<file path="src/rtl/bip_instruction_fetch_if.sv">
// Bus between the BIP fetch/issue front end, program ROM and instruction decoder.
// master = fetch unit; slave = surrounding datapath (ROM, decoder, control).
interface bip_instruction_fetch_if #(
   parameter int unsigned PC_W  = 11,
   parameter int unsigned CNT_W = 16
);
   logic             start;
   logic             stall;
   logic [PC_W-1:0]  prog_addr;
   logic [15:0]      instr_data;
   logic [4:0]       opcode;
   logic [10:0]      operand;
   logic             op_valid;
   logic             halted;
   logic             busy;
   logic [CNT_W-1:0] instr_count;

   modport master (
      input  start, stall, instr_data,
      output prog_addr, opcode, operand, op_valid, halted, busy, instr_count
   );

   modport slave (
      output start, stall, instr_data,
      input  prog_addr, opcode, operand, op_valid, halted, busy, instr_count
   );
endinterface

</file>
<file path="src/rtl/bip_instruction_fetch.sv">
// BIP fetch/issue front end: walks program ROM with the PC, splits each word into
// opcode/operand and issues it to the decoder as a one-cycle pulse; stops on HLT.
module bip_instruction_fetch #(
   parameter int unsigned PC_W  = 11,
   parameter int unsigned CNT_W = 16
) (
   input logic                     clk,
   input logic                     reset,
   bip_instruction_fetch_if.master bus
);
   localparam int unsigned ST_W  = 2;
   localparam int unsigned OP_W  = 5;
   localparam int unsigned ARG_W = 11;

   localparam logic [ST_W-1:0] S_IDLE  = 2'd0;
   localparam logic [ST_W-1:0] S_FETCH = 2'd1;
   localparam logic [ST_W-1:0] S_ISSUE = 2'd2;
   localparam logic [ST_W-1:0] S_HALT  = 2'd3;

   localparam logic [OP_W-1:0]  OP_HLT  = 5'b00000;
   localparam logic [CNT_W-1:0] CNT_MAX = {CNT_W{1'b1}};

   logic [ST_W-1:0]  state,    state_nx;
   logic [PC_W-1:0]  pc,       pc_nx;
   logic [OP_W-1:0]  opcode,   opcode_nx;
   logic [ARG_W-1:0] operand,  operand_nx;
   logic             op_valid, op_valid_nx;
   logic             halted,   halted_nx;
   logic             busy,     busy_nx;
   logic [CNT_W-1:0] count,    count_nx;

   logic [OP_W-1:0]  word_op;
   logic [ARG_W-1:0] word_arg;

   assign word_op  = bus.instr_data[15:11];
   assign word_arg = bus.instr_data[10:0];

   // State and output registers; prog_addr is the PC register itself
   always_ff @(posedge clk) begin
      if (reset) begin
         state    <= S_IDLE;
         pc       <= '0;
         opcode   <= '0;
         operand  <= '0;
         op_valid <= 1'b0;
         halted   <= 1'b0;
         busy     <= 1'b0;
         count    <= '0;
      end else begin
         state    <= state_nx;
         pc       <= pc_nx;
         opcode   <= opcode_nx;
         operand  <= operand_nx;
         op_valid <= op_valid_nx;
         halted   <= halted_nx;
         busy     <= busy_nx;
         count    <= count_nx;
      end
   end

   // Next state and next register values
   always_comb begin
      state_nx    = state;
      pc_nx       = pc;
      opcode_nx   = opcode;
      operand_nx  = operand;
      op_valid_nx = 1'b0;
      count_nx    = count;

      case (state)
         S_IDLE, S_HALT: begin
            if (bus.start) begin
               state_nx = S_FETCH;
               pc_nx    = '0;
               count_nx = '0;
            end
         end
         S_FETCH: begin
            if (!bus.stall) state_nx = S_ISSUE;
         end
         S_ISSUE: begin
            operand_nx = word_arg;
            if (word_op == OP_HLT) begin
               // HLT is reported through halted only; PC and count stay put
               state_nx  = S_HALT;
               opcode_nx = OP_HLT;
            end else begin
               state_nx    = S_FETCH;
               opcode_nx   = word_op;
               op_valid_nx = 1'b1;
               pc_nx       = pc + PC_W'(1);
               if (count != CNT_MAX) count_nx = count + CNT_W'(1);
            end
         end
         default: state_nx = S_IDLE;
      endcase

      halted_nx = (state_nx == S_HALT);
      busy_nx   = (state_nx == S_FETCH) || (state_nx == S_ISSUE);
   end

   assign bus.prog_addr   = pc;
   assign bus.opcode      = opcode;
   assign bus.operand     = operand;
   assign bus.op_valid    = op_valid;
   assign bus.halted      = halted;
   assign bus.busy        = busy;
   assign bus.instr_count = count;
endmodule

</file>
<file path="src/flat_wrapper.sv">
// flat-port wrapper written by rule: the top's interface ports become plain ports
module bip_instruction_fetch_flat 
#(
   parameter int unsigned PC_W  = 11,
   parameter int unsigned CNT_W = 16
)
  (clk, reset, bus_start, bus_stall, bus_instr_data, bus_prog_addr, bus_opcode, bus_operand, bus_op_valid, bus_halted, bus_busy, bus_instr_count);
  bip_instruction_fetch_if #(.PC_W(PC_W), .CNT_W(CNT_W)) bus_i ();
  input logic clk;
  input logic reset;
  input wire logic [$bits(bus_i.start)-1:0] bus_start;
  input wire logic [$bits(bus_i.stall)-1:0] bus_stall;
  input wire logic [$bits(bus_i.instr_data)-1:0] bus_instr_data;
  output wire logic [$bits(bus_i.prog_addr)-1:0] bus_prog_addr;
  output wire logic [$bits(bus_i.opcode)-1:0] bus_opcode;
  output wire logic [$bits(bus_i.operand)-1:0] bus_operand;
  output wire logic [$bits(bus_i.op_valid)-1:0] bus_op_valid;
  output wire logic [$bits(bus_i.halted)-1:0] bus_halted;
  output wire logic [$bits(bus_i.busy)-1:0] bus_busy;
  output wire logic [$bits(bus_i.instr_count)-1:0] bus_instr_count;
  assign bus_i.start = bus_start;
  assign bus_i.stall = bus_stall;
  assign bus_i.instr_data = bus_instr_data;
  assign bus_prog_addr = bus_i.prog_addr;
  assign bus_opcode = bus_i.opcode;
  assign bus_operand = bus_i.operand;
  assign bus_op_valid = bus_i.op_valid;
  assign bus_halted = bus_i.halted;
  assign bus_busy = bus_i.busy;
  assign bus_instr_count = bus_i.instr_count;
  bip_instruction_fetch #(.PC_W(PC_W), .CNT_W(CNT_W)) u_core (.clk(clk), .reset(reset), .bus(bus_i));
endmodule
</file>
<file path="config.mk">
export PLATFORM = ihp-sg13g2
export DESIGN_NAME = bip_instruction_fetch_flat
export DESIGN_NICKNAME = d
export VERILOG_FILES = /design/src/rtl/bip_instruction_fetch_if.sv /design/src/rtl/bip_instruction_fetch.sv /design/src/flat_wrapper.sv
export SDC_FILE = /design/constraint.sdc
export NUM_CORES = 1
export LEC_CHECK = 0
export ABC_AREA = 1
export BUFFER_PORTS_ARGS = -buffer_cell sg13g2_buf_4
export CORE_MARGIN = 20
export CORE_UTILIZATION = 53
export DETAILED_ROUTE_END_ITERATION = 8
export HOLD_SLACK_MARGIN = 0.1
export PLACE_DENSITY = 0.85
export SYNTH_ARGS = -nofsm -noshare
export SYNTH_HDL_FRONTEND = slang
export SYNTH_SLANG_ARGS = --single-unit
</file>
<file path="constraint.sdc">
create_clock -name clk -period 1.85 [get_ports clk]
set_clock_uncertainty 0.05 [all_clocks]
set_input_delay 0.37 -clock clk [delete_from_list [all_inputs] [get_ports clk]]
set_output_delay 0.37 -clock clk [all_outputs]
set_load 0.01 [all_outputs]
</file>
# Word level (Yosys, flattened, before mapping)
# Index checks and enable logic that the tools add are counted.
[word_totals] register_bits=48 out_inout_bits=46
[classes] add_sub_neg=2 eq_ne=10 n_mux=13 n_bitwise=1 reduce_logical=8
[ops] cell="two-way mux 16 bit" n=3
[ops] cell="one-hot mux 16 bit (2 select lines)" n=1
[ops] cell="two-way mux 11 bit" n=2
[ops] cell="one-hot mux 11 bit (2 select lines)" n=1
[ops] cell="adder 16 x 1 -> 16 bit, second input constant" n=1
[ops] cell="inequality test 16 bit, second input constant" n=1
[ops] cell="adder 11 x 1 -> 11 bit, second input constant" n=1
[ops] cell="== test 2 bit, second input constant" n=4
[ops] cell="two-way mux 2 bit" n=3
[ops] cell="one-hot mux 2 bit (3 select lines)" n=1
[ops] cell="zero test 5 bit" n=1
[ops] cell="two-way mux 5 bit" n=1
[ops] cell="== test 2 x 1 -> 1 bit, second input constant" n=2
[ops] cell="inequality test 2 bit, second input constant" n=2
[ops] cell="AND reduction 4 bit" n=1
[ops] cell="OR reduction 2 bit" n=2
[ops] cell="AND reduction 3 bit" n=1
[ops] cell="zero test 2 bit" n=1
[ops] cell="inequality test 2 x 1 -> 1 bit, second input constant" n=1
[ops] cell="nonzero test 2 bit" n=1
[ops] cell="logical OR 1 bit" n=1
[ops] cell="two-way mux 1 bit" n=1
[ops] cell="inverter 1 bit" n=1

# Longest topological paths before layout
# Gate-level depths: netlist of run 1.
[depth] ltp_word=5 mapped_depth=14

# Worst setup path before layout of run 1
# No wires, ideal clock.
[synth_path] kind="reg-to-reg" startpoint="reg u_core.count[0] (netlist: u_core.bus.instr_count[0])" endpoint="reg u_core.count[1] (netlist: u_core.bus.instr_count[1])" arrival_ns=1.408 t_required_ns=1.671 path_slack_ns=0.263 path_stages_with_launch=12 path_buffers=1 cell_sequence="dfrbpq_1 nand2_2 nor3_2 nand4_1 nor3_2 nand3_1 nor3_2 nand2_2 nand2_2 nand2_2 buf_4 a22oi_1"
[synth_via] elab_chain_len=4
[synth_rtl] element="start, declared" line="bip_instruction_fetch.sv:30" source="logic [CNT_W-1:0] count, count_nx;"
[synth_rtl] element="start signal, assigned" line="bip_instruction_fetch.sv:57" source="count <= count_nx;"
[synth_rtl] element="adder 16 x 1 -> 16 bit" line="bip_instruction_fetch.sv:92" source="if (count != CNT_MAX) count_nx = count + CNT_W'(1);"
[synth_rtl] element="two-way mux 16 bit" line="bip_instruction_fetch.sv:92"
[synth_rtl] element="two-way mux 16 bit" line="bip_instruction_fetch.sv:83" source="if (word_op == OP_HLT) begin"
[synth_rtl] element="one-hot mux 16 bit (2 select lines)" line="bip_instruction_fetch.sv:70" source="case (state)"
# Several ways; a longest one is shown, not always the timed one. The select of a mux whose other input is x is not followed.
# A chain may end at the register's enable or synchronous reset.

# Worst setup path in the final report of run 1
[layout_path] startpoint="reg u_core.count[0] (netlist: u_core.bus.instr_count[0])" endpoint="reg u_core.count[2] (netlist: u_core.bus.instr_count[2])"
# Same word-level chain as after synthesis.

==> flow_summary.json, run 1 <==
{
  "floorplan.die_area_sq_mm": 0.01655,
  "netlist_instances": 272,
  "cp-end-kind": "register",
  "fin_ws_ns": 0.1951,
  "cts_hold_buffers": 0,
  "setup-violations-final": 0,
  "dr_wl_metal3_mm": 3.531,
  "cts.root.buffer_cell": "buf_4",
  "largest_net_degree_at_the_start_of_global_routing": 9,
  "area_overhead_of_the_layout_relative_to_synthesis_pct": 35.69,
  "synth.yosys.warnings": 1,
  "routed_wire_length_per_instance_microns": 19.70,
  "core_area_sq_mm": 0.007345,
  "tightestPinTransition_ns": 0.2613,
  "post-dp-hpwl_mm": 6.551,
  "h_tree_depth": 3,
  "timing.final.crit_period_ns": 1.655,
  "detailedPlace.worstSlack_ns": 0.1820,
  "cp.arrival_ns": 1.70,
  "final_min_period_over_clock_period": 0.8945,
  "globalplace.congestion": 0.5539,
  "power.static_leakage_uw": 0.1386,
  "tritoncts_buffers": 9,
  "clk_pin_slew_ns": 0.04,
  "cts.sinks": 48,
  "finish.net_count": 425,
  "postLayoutCoreUtil": 0.7693,
  "vdd_drop_max_mv": 3.025,
  "drv_cap": 0,
  "synth_compound_area_frac": 0.1415,
  "max_clock_freq_mhz": 604.3,
  "first_global_vias": 2143,
  "synthXorXnorAreaFrac": 0.003486,
  "initial_utilization": 0.5669,
  "rsz0062_at_grt": "no",
  "synth_top_flop_cell": "dfrbpq_1",
  "metal2Wirelength_mm": 4.292,
  "report.final.slew_viol_count": 0,
  "grt.overflow.total": 0,
  "num_tap_cells": 0,
  "synth_sequential_area_ratio": 0.5648,
  "tritoncts": "built",
  "fillCellCount": 347,
  "antennaDiodeCount": 0,
  "flop_and_latch_count_out_of_synthesis": 48,
  "route.detailed.vias_per_inst": 5.104,
  "synth_comb_area_leader": "simple AND/OR/NAND/NOR gates",
  "hp-class": "in2reg",
  "netlist-cell-type-count": 22,
  "synth_simple_gate_area_frac": 0.1978,
  "run_status": "finished clean",
  "muxShareOfSynthArea": 0,
  "tns_ns": 0,
  "dieWidth_microns": 128.6,
  "io_buffers": 65,
  "synth.cell_area_sq_mm": 0.004164,
  "grt_first_pass_wirelength_mm": 12.77,
  "io-pin-count": 66,
  "dr.pass1.iters": 4,
  "cp.required_ns": 1.90,
  "placedInstanceArea_sq_mm": 0.005516,
  "first_iteration_detailed_routing_drc_count": 86,
  "synth_area_leaders": "dfrbpq_1 (56%), inv_1 (6.9%), a21oi_1 (6.8%), nand2_1 (5.1%), o21ai_1 (3.9%)",
  "clk_latency_ns": 0.23,
  "detail_route.wirelength_mm": 7.940,
  "syn_area_per_cell_sq_um": 15.31,
  "clock_path_buffers": 2,
  "start_to_end_type_of_the_worst_setup_path": "reg2reg",
  "yosysTopAreaCell": "dfrbpq_1",
  "route.antenna.remaining_nets": 0,
  "drive_gt1_frac": 0.2084,
  "fanout_violations": 0,
  "global_route.usage.total": 0.07034,
  "drt_drc_violations_left": 0,
  "cp_max_fo": 6,
  "routed-wl-metal4_microns": 116,
  "max_slew_margin": 0.8958,
  "start_kind": "register",
  "dieHeight_microns": 128.6,
  "finish.instance_area_sq_mm": 0.005650,
  "via_count": 2057,
  "antenna_found_initial": 0,
  "std_cell_rows": 22,
  "power.density_cell_area_mw_per_mm2": 369.9,
  "report.final.hold_viol_count": 0,
  "top_cell_type_s_share_of_synthesized_area": 0.5648
}
-- synthesized netlist by cell type (3+ instances only) --
| cell type | count |
|---|---|
| nor2_1 | 20 |
| nand2_1 | 29 |
| nor3_1 | 11 |
| nand2_2 | 4 |
| nand4_1 | 3 |
| nand2b_1 | 4 |
| o21ai_1 | 18 |
| nand3_1 | 16 |
| inv_1 | 53 |
| a22oi_1 | 12 |
| a21oi_1 | 31 |
| nor3_2 | 3 |
| dfrbpq_1 | 48 |
| nor2b_1 | 3 |
| buf_1 | 9 |
-- final timing paths --
path | start | to | slack, ns | cells after the start
max | u_core.bus.instr_count[0] | u_core.bus.instr_count[2] | 0.20 | 11
min | reset | u_core.bus.prog_addr[8] | 0.22 | 2
max reg2reg | u_core.bus.instr_count[0] | u_core.bus.instr_count[2] | 0.20 | 11
min reg2reg | u_core.bus.prog_addr[1] | u_core.bus.prog_addr[1] | 0.28 | 2
-- power by group --
group	internal (uW)	switching (uW)	total, uW
Sequential	1470	27.9	1500
Combinational	98.1	109	207
Clock	179	208	386
-- cells by family (layout without fill, tap and decap cells) --
logic type,Yosys count,in the layout
AO/OA/AOI/OAI,62,62
AND/OR/NAND/NOR,96,96
other,1,48
XOR/XNOR,1,1
buffers and inverters,64,148
flip-flops,48,48
-- sequential cells by signal, summed over array words and instances (netlist names) --
register	cells
u_core.bus.prog_addr	11
u_core.bus.op_valid	1
u_core.state	2
u_core.bus.instr_count	16
u_core.bus.busy	1
u_core.bus.opcode	5
u_core.bus.operand	11
u_core.bus.halted	1
-- placed cells by master (no fill, tap or decap) --
cell	instances
a21oi_1	31
a221oi_1	1
a22oi_1	12
buf_1	19
buf_2	2
buf_4	74
dfrbpq_1	48
inv_1	53
nand2_1	29
nand2_2	4
nand2b_1	4
nand3_1	16
nand3b_1	1
nand4_1	3
nor2_1	19
nor2_2	1
nor2b_1	3
nor3_1	11
nor3_2	3
nor4_1	2
o21ai_1	18
tiehi	48
xnor2_1	1
-- area by class of cell --
| cell class | count | area [sq um] | share of cell area |
|---|---|---|---|
| multi-input cells | 159 | 1432 | 0.2534 |
| inverters | 53 | 288.5 | 0.05106 |
| repair buffers | 86 | 1100 | 0.1946 |
| clock buffers | 9 | 130.6 | 0.02312 |
| flip-flops and latches | 48 | 2351 | 0.4162 |
| tie cells | 48 | 348.4 | 0.06166 |
-- per-layer routing --
layer,GRT usage,up-vias,part of all wire
Metal3,0.1073,30,0.44
Metal5,0,-,0
Metal4,0,0,0.015
Metal1,-,1136,-
Metal2,0.1834,891,0.54
-- stage by stage --
stage | hold WS (ns) | total power [uW] | instances
floorplan | 0.2464 | 1606 | 319
global placement | 0.2611 | 1713 | 394
detailed placement | 0.2716 | 1722 | 394
CTS | 0.2085 | 2104 | 403
global route | 0.1913 | 2167 | 403
finish | 0.2178 | 2090 | 403
-- worst max-delay path, cell delays in order, from the launching register on --
cell and delay, ns:
dfrbpq_1 0.24, nand2_2 0.09, nor3_2 0.09, nand4_1 0.15
nor3_2 0.12, nand3_1 0.13, nor3_2 0.15, nand2_2 0.12
nand2_2 0.09, nand2_2 0.07, buf_1 0.13, a22oi_1 0.09
-- what timing repair did --
item                       CTS  global route
resized for setup            0             1
setup endpoints to repair    0             1
setup buffers                0             0
Power figures use the tool's default switching activity.
==> run 2: changes to the inputs <==
Settings changed: CORE_UTILIZATION 53 to 40, PLACE_DENSITY 0.85 to 0.68.
==> flow_summary.json, run 2 (synthesis results as in run 1) <==
{
  "clk_latency_ns": 0.23,
  "power.static_leakage_uw": 0.2963,
  "worstSetupStartpoint": "u_core.bus.instr_count[0]",
  "placedInstanceArea_sq_mm": 0.005499,
  "route.antenna.remaining_nets": 0,
  "start_to_end_type_of_the_worst_setup_path": "reg2reg",
  "grt.overflow.total": 0,
  "dieWidth_microns": 142.0,
  "rsz0062_at_grt": "no",
  "r2r_slack_ns": 0.17,
  "mostFrequentLayoutCell": "buf_4",
  "post-dp-hpwl_mm": 6.365,
  "largest_register_ffs": 16,
  "metal2Wirelength_mm": 4.101,
  "drt_drc_violations_left": 0,
  "setup-violations-final": 0,
  "initial_utilization": 0.4164,
  "hp-class": "in2reg",
  "max_clock_freq_mhz": 593.6,
  "crit_path_end": "u_core.bus.instr_count[5]",
  "timing.rr.end": "u_core.bus.instr_count[5]",
  "io_buffers": 65,
  "dr_wl_metal3_mm": 3.524,
  "dr.pass1.iters": 4,
  "clk_pin_slew_ns": 0.05,
  "detail_route.wirelength_mm": 7.813,
  "fanout_violations": 0,
  "h_tree_depth": 3,
  "critPathMostFrequentCell": "nand2_2",
  "cts.sinks": 48,
  "cpPeakStageDelay_ns": 0.23,
  "floorplan.die_area_sq_mm": 0.02017,
  "finish.net_count": 427,
  "routed-wl-metal4_microns": 187,
  "area_overhead_of_the_layout_relative_to_synthesis_pct": 36.21,
  "antenna_found_initial": 0,
  "r2r.worst_path.cells": 11,
  "cp_max_fo": 8,
  "tritoncts_buffers": 9,
  "route.detailed.vias_per_inst": 5.020,
  "tns_ns": 0,
  "timing.hold.worst.start": "reset",
  "start_kind": "register",
  "finish.instance_area_sq_mm": 0.005672,
  "dieHeight_microns": 142.0,
  "drive_gt1_frac": 0.2049,
  "global_route.usage.total": 0.05412,
  "io-pin-count": 66,
  "cp-end-kind": "register",
  "tritoncts": "built",
  "cp_cell_sequence": "nand2_2 > nor3_2 > nand4_1 > nor3_2 > nand3_1 > nor3_2 > nand2_2 > nand2_2 > nand2_2 > buf_4 > a22oi_1",
  "most-common-layout-cells": "buf_4 (75), inv_1 (53), dfrbpq_1 (48), tiehi (48), a21oi_1 (31)",
  "power.density_cell_area_mw_per_mm2": 368.4,
  "timing.final.crit_period_ns": 1.685,
  "first_iteration_detailed_routing_drc_count": 83,
  "routed_wire_length_per_instance_microns": 19.29,
  "cts.root.buffer_cell": "buf_4",
  "tightestPinTransition_ns": 0.2683,
  "clock_path_buffers": 2,
  "final_min_period_over_clock_period": 0.9106,
  "core_area_sq_mm": 0.01000,
  "drv_cap": 0,
  "antennaDiodeCount": 0,
  "via_count": 2033,
  "largest_net_degree_at_the_start_of_global_routing": 9,
  "slowest_stage": "dfrbpq_1",
  "report.final.slew_viol_count": 0,
  "std_cell_rows": 26,
  "grt_first_pass_wirelength_mm": 12.13,
  "globalplace.congestion": 0.5305,
  "num_tap_cells": 0,
  "first_global_vias": 2030,
  "reg2reg_from": "u_core.bus.instr_count[0]",
  "cp.arrival_ns": 1.74,
  "run_status": "finished clean",
  "cp.required_ns": 1.90,
  "vdd_drop_max_mv": 5.330,
  "report.final.hold_viol_count": 0,
  "max_slew_margin": 0.8930
}
==> run 2: worst max-delay path: cells and delay by family (launching register included) <==
| family | cells | cell delay, ns |
|---|---|---|
| AO/OA/AOI/OAI | 1 | 0.07 |
| flip-flops | 1 | 0.23 |
| AND/OR/NAND/NOR | 9 | 1.09 |
| buffers and inverters | 1 | 0.12 |
==> run 2: repair_timing <==
action	4_1_cts	5_1_grt
resized for setup	0	2
endpoints found under the setup margin	0	9
setup buffers	0	4
hold buffers	0	0
==> run 2: worst min path at each step <==
stage | endpoint | cells past startpoint
2_1_floorplan | u_core.bus.instr_count[12] | 2
3_3_place_gp | u_core.bus.prog_addr[1] | 2
3_5_place_dp | u_core.bus.instr_count[12] | 2
4_1_cts | u_core.state[1] | 2
5_1_grt | u_core.state[1] | 2
6_report | u_core.state[1] | 2
==> run 2: area by class of cell <==
cell class	instances	area (sq um)
tie cells	48	348.4
inverters	53	288.5
flip-flops and latches	48	2351
clock buffers	9	130.6
fillers	581	4329
repair buffers	88	1118
multi-input cells	159	1435
==> run 2: power breakdown <==
part / switching (uW) / internal, uW / total, uW
logic: 103 / 98.3 / 202
registers: 26.1 / 1470 / 1490
clock network: 214 / 179 / 393
==> run 2: through the flow <==
step                      power [uW]  utilization  hold slack, ns  instances  worst slack [ns]
after floorplan                 1606            -          0.2464        319            0.2630
after global placement          1714       0.5499          0.2572        392            0.1682
after detailed placement        1718       0.5499          0.2618        392            0.1112
after CTS                       2109       0.5630          0.2236        401            0.1296
after global routing            2162       0.5671          0.2131        405          0.002401
final                           2089       0.5671          0.2322        405            0.1653
==> run 2: layer usage <==
layer | part of all wire | global-route usage | vias up
Metal1 | - | - | 1143
Metal2 | 0.52 | 0.1367 | 854
Metal3 | 0.45 | 0.08588 | 36
Metal4 | 0.024 | 0 | 0
Metal5 | 0 | 0 | -
==> run 3: changes to the inputs <==
Settings changed: PLACE_DENSITY 0.68 to not set.
==> flow_summary.json, run 3 (synthesis results as in run 1) <==
{
  "instances_no_fill": 411,
  "detail_route.wirelength_mm": 8.011,
  "io_buffers": 65,
  "first_iteration_detailed_routing_drc_count": 68,
  "report.final.slew_viol_count": 0,
  "area_overhead_of_the_layout_relative_to_synthesis_pct": 37.12,
  "place.detailed.instances": 394,
  "fin_worst_hold_slack_ns": 0.2379,
  "mostFrequentLayoutCell": "buf_4",
  "initial_utilization": 0.4164,
  "cp.required_ns": 1.90,
  "power_switching_uw": 346.7,
  "dieWidth_microns": 142.0,
  "post-dp-hpwl_mm": 6.414,
  "drt_drc_violations_left": 0,
  "finish.net_count": 433,
  "globalplace.congestion": 0.5463,
  "comb_power_share": 0.103,
  "cp-end-kind": "register",
  "reg2reg_from": "u_core.bus.instr_count[1]",
  "cp.arrival_ns": 1.75,
  "cp_max_fo": 7,
  "largest_net_degree_at_the_start_of_global_routing": 9,
  "slowest_stage": "dfrbpq_1",
  "netSwitchingFraction": 0.1653,
  "fillCellCount": 581,
  "start_kind": "register",
  "std_cell_rows": 26,
  "critPathMostFrequentCell": "nand2_2",
  "clk_latency_ns": 0.22,
  "setup-violations-final": 0,
  "power.density_cell_area_mw_per_mm2": 367.3,
  "clk_pin_slew_ns": 0.05,
  "antenna_found_initial": 0,
  "area.sequential_sq_mm": 0.002351,
  "cts.sinks": 48,
  "clock_power_share": 0.186,
  "tightestPinTransition_ns": 0.2385,
  "max_clock_freq_mhz": 587.2,
  "first_global_vias": 2132,
  "core_area_sq_mm": 0.01000,
  "multi_input_comb_area_sq_mm": 0.001428,
  "fanout_violations": 0,
  "via_count": 2048,
  "num_tap_cells": 0,
  "tritoncts": "built",
  "start_to_end_type_of_the_worst_setup_path": "reg2reg",
  "final_min_period_over_clock_period": 0.9206,
  "tritoncts_buffers": 9,
  "floorplan.die_area_sq_mm": 0.02017,
  "p_seq_frac": 0.711,
  "run_status": "finished clean",
  "grt.overflow.total": 0,
  "timing.final.crit_period_ns": 1.703,
  "timing.hold.worst.start": "reset",
  "antennaDiodeCount": 0,
  "worstSetupStartpoint": "u_core.bus.instr_count[1]",
  "grt_first_pass_wirelength_mm": 12.56,
  "global_route.usage.total": 0.05595,
  "power_report.internal_total_uw": 1750,
  "cpPeakStageDelay_ns": 0.21,
  "postLayoutCoreUtil": 0.5709,
  "report.final.hold_viol_count": 0,
  "route.antenna.remaining_nets": 0,
  "cts.root.buffer_cell": "buf_4",
  "io-pin-count": 66,
  "post_cts_sizing": 0,
  "cp_cell_sequence": "nand2_2 > nor3_2 > nand4_1 > nor3_2 > nand3_1 > nor3_2 > nand2_2 > nand2_2 > nand2_2 > buf_4 > a22oi_1",
  "most-common-layout-cells": "buf_4 (75), inv_1 (53), dfrbpq_1 (48), tiehi (48), a21oi_1 (31)",
  "clock_path_buffers": 2,
  "route.detailed.vias_per_inst": 4.983,
  "largest_register_ffs": 16,
  "cts_post_setup_buffers_inserted": 0,
  "dr.pass1.iters": 4,
  "dieHeight_microns": 142.0,
  "cts_hold_buffers": 0,
  "drv_cap": 0,
  "h_tree_depth": 3,
  "power.static_leakage_uw": 0.2954,
  "max_slew_margin": 0.9049,
  "routed_wire_length_per_instance_microns": 19.49,
  "hp-class": "in2reg",
  "drive_gt1_frac": 0.2019,
  "vdd_drop_max_mv": 2.746
}
run 3: cell types whose count changed in the layout (fill, tap and decap cells not counted):
| cell | change |
|---|---|
| buf_1 | +5 |
| nor3_2 | -1 |
| buf_2 | +1 |
| nor3_1 | +1 |
run 3: worst paths after layout:
| kind | end | slack, ns | cells past startpoint |
|---|---|---|---|
| worst max register to register | u_core.bus.instr_count[8] | 0.15 | 11 |
| worst min register to register | u_core.bus.instr_count[12] | 0.26 | 2 |
| worst min-delay path | u_core.bus.prog_addr[8] | 0.24 | 2 |
| worst max-delay path | u_core.bus.instr_count[8] | 0.15 | 11 |
run 3: worst max-delay path, delay by kind of cell (launching register included):
family                 cells  cell delay, ns
flip-flops                 1            0.21
AO/OA/AOI/OAI              1            0.07
buffers and inverters      1            0.11
AND/OR/NAND/NOR            9            1.15
run 3: power groups by stage:
stage | Sequential, uW | Combinational [uW] | Clock [uW]
after CTS | 1490 | 214 | 410
final | 1490 | 216 | 391
after floorplan | 1520 | 89.4 | 0
after global routing | 1490 | 239 | 449
after global placement | 1510 | 210 | 0
after detailed placement | 1510 | 213 | 0
run 3: metrics by stage:
| step | worst slack, ns | TNS [ns] | total power [uW] | instance area, sq um |
|---|---|---|---|---|
| 2_1_floorplan | 0.2630 | 0 | 1606 | 4505 |
| 3_3_place_gp | 0.1553 | 0 | 1719 | 5521 |
| 3_5_place_dp | 0.1317 | 0 | 1724 | 5521 |
| 4_1_cts | 0.1372 | 0 | 2116 | 5652 |
| 5_1_grt | -0.01517 | -0.04984 | 2181 | 5710 |
| 6_report | 0.1469 | 0 | 2097 | 5710 |
run 3: routing by layer:
metal,wire (microns),track usage
Metal2,4320,0.1395
Metal3,3611,0.09015
Metal4,73,0
Metal5,7,0
run 3: layout make-up:
cell class                      instances  share of cell area
Clock buffer                            9             0.02288
Inverter                               53             0.05052
Multi-Input combinational cell        159              0.2501
Sequential cell                        48              0.4118
Tie cell                               48             0.06101
Timing Repair Buffer                   94              0.2037
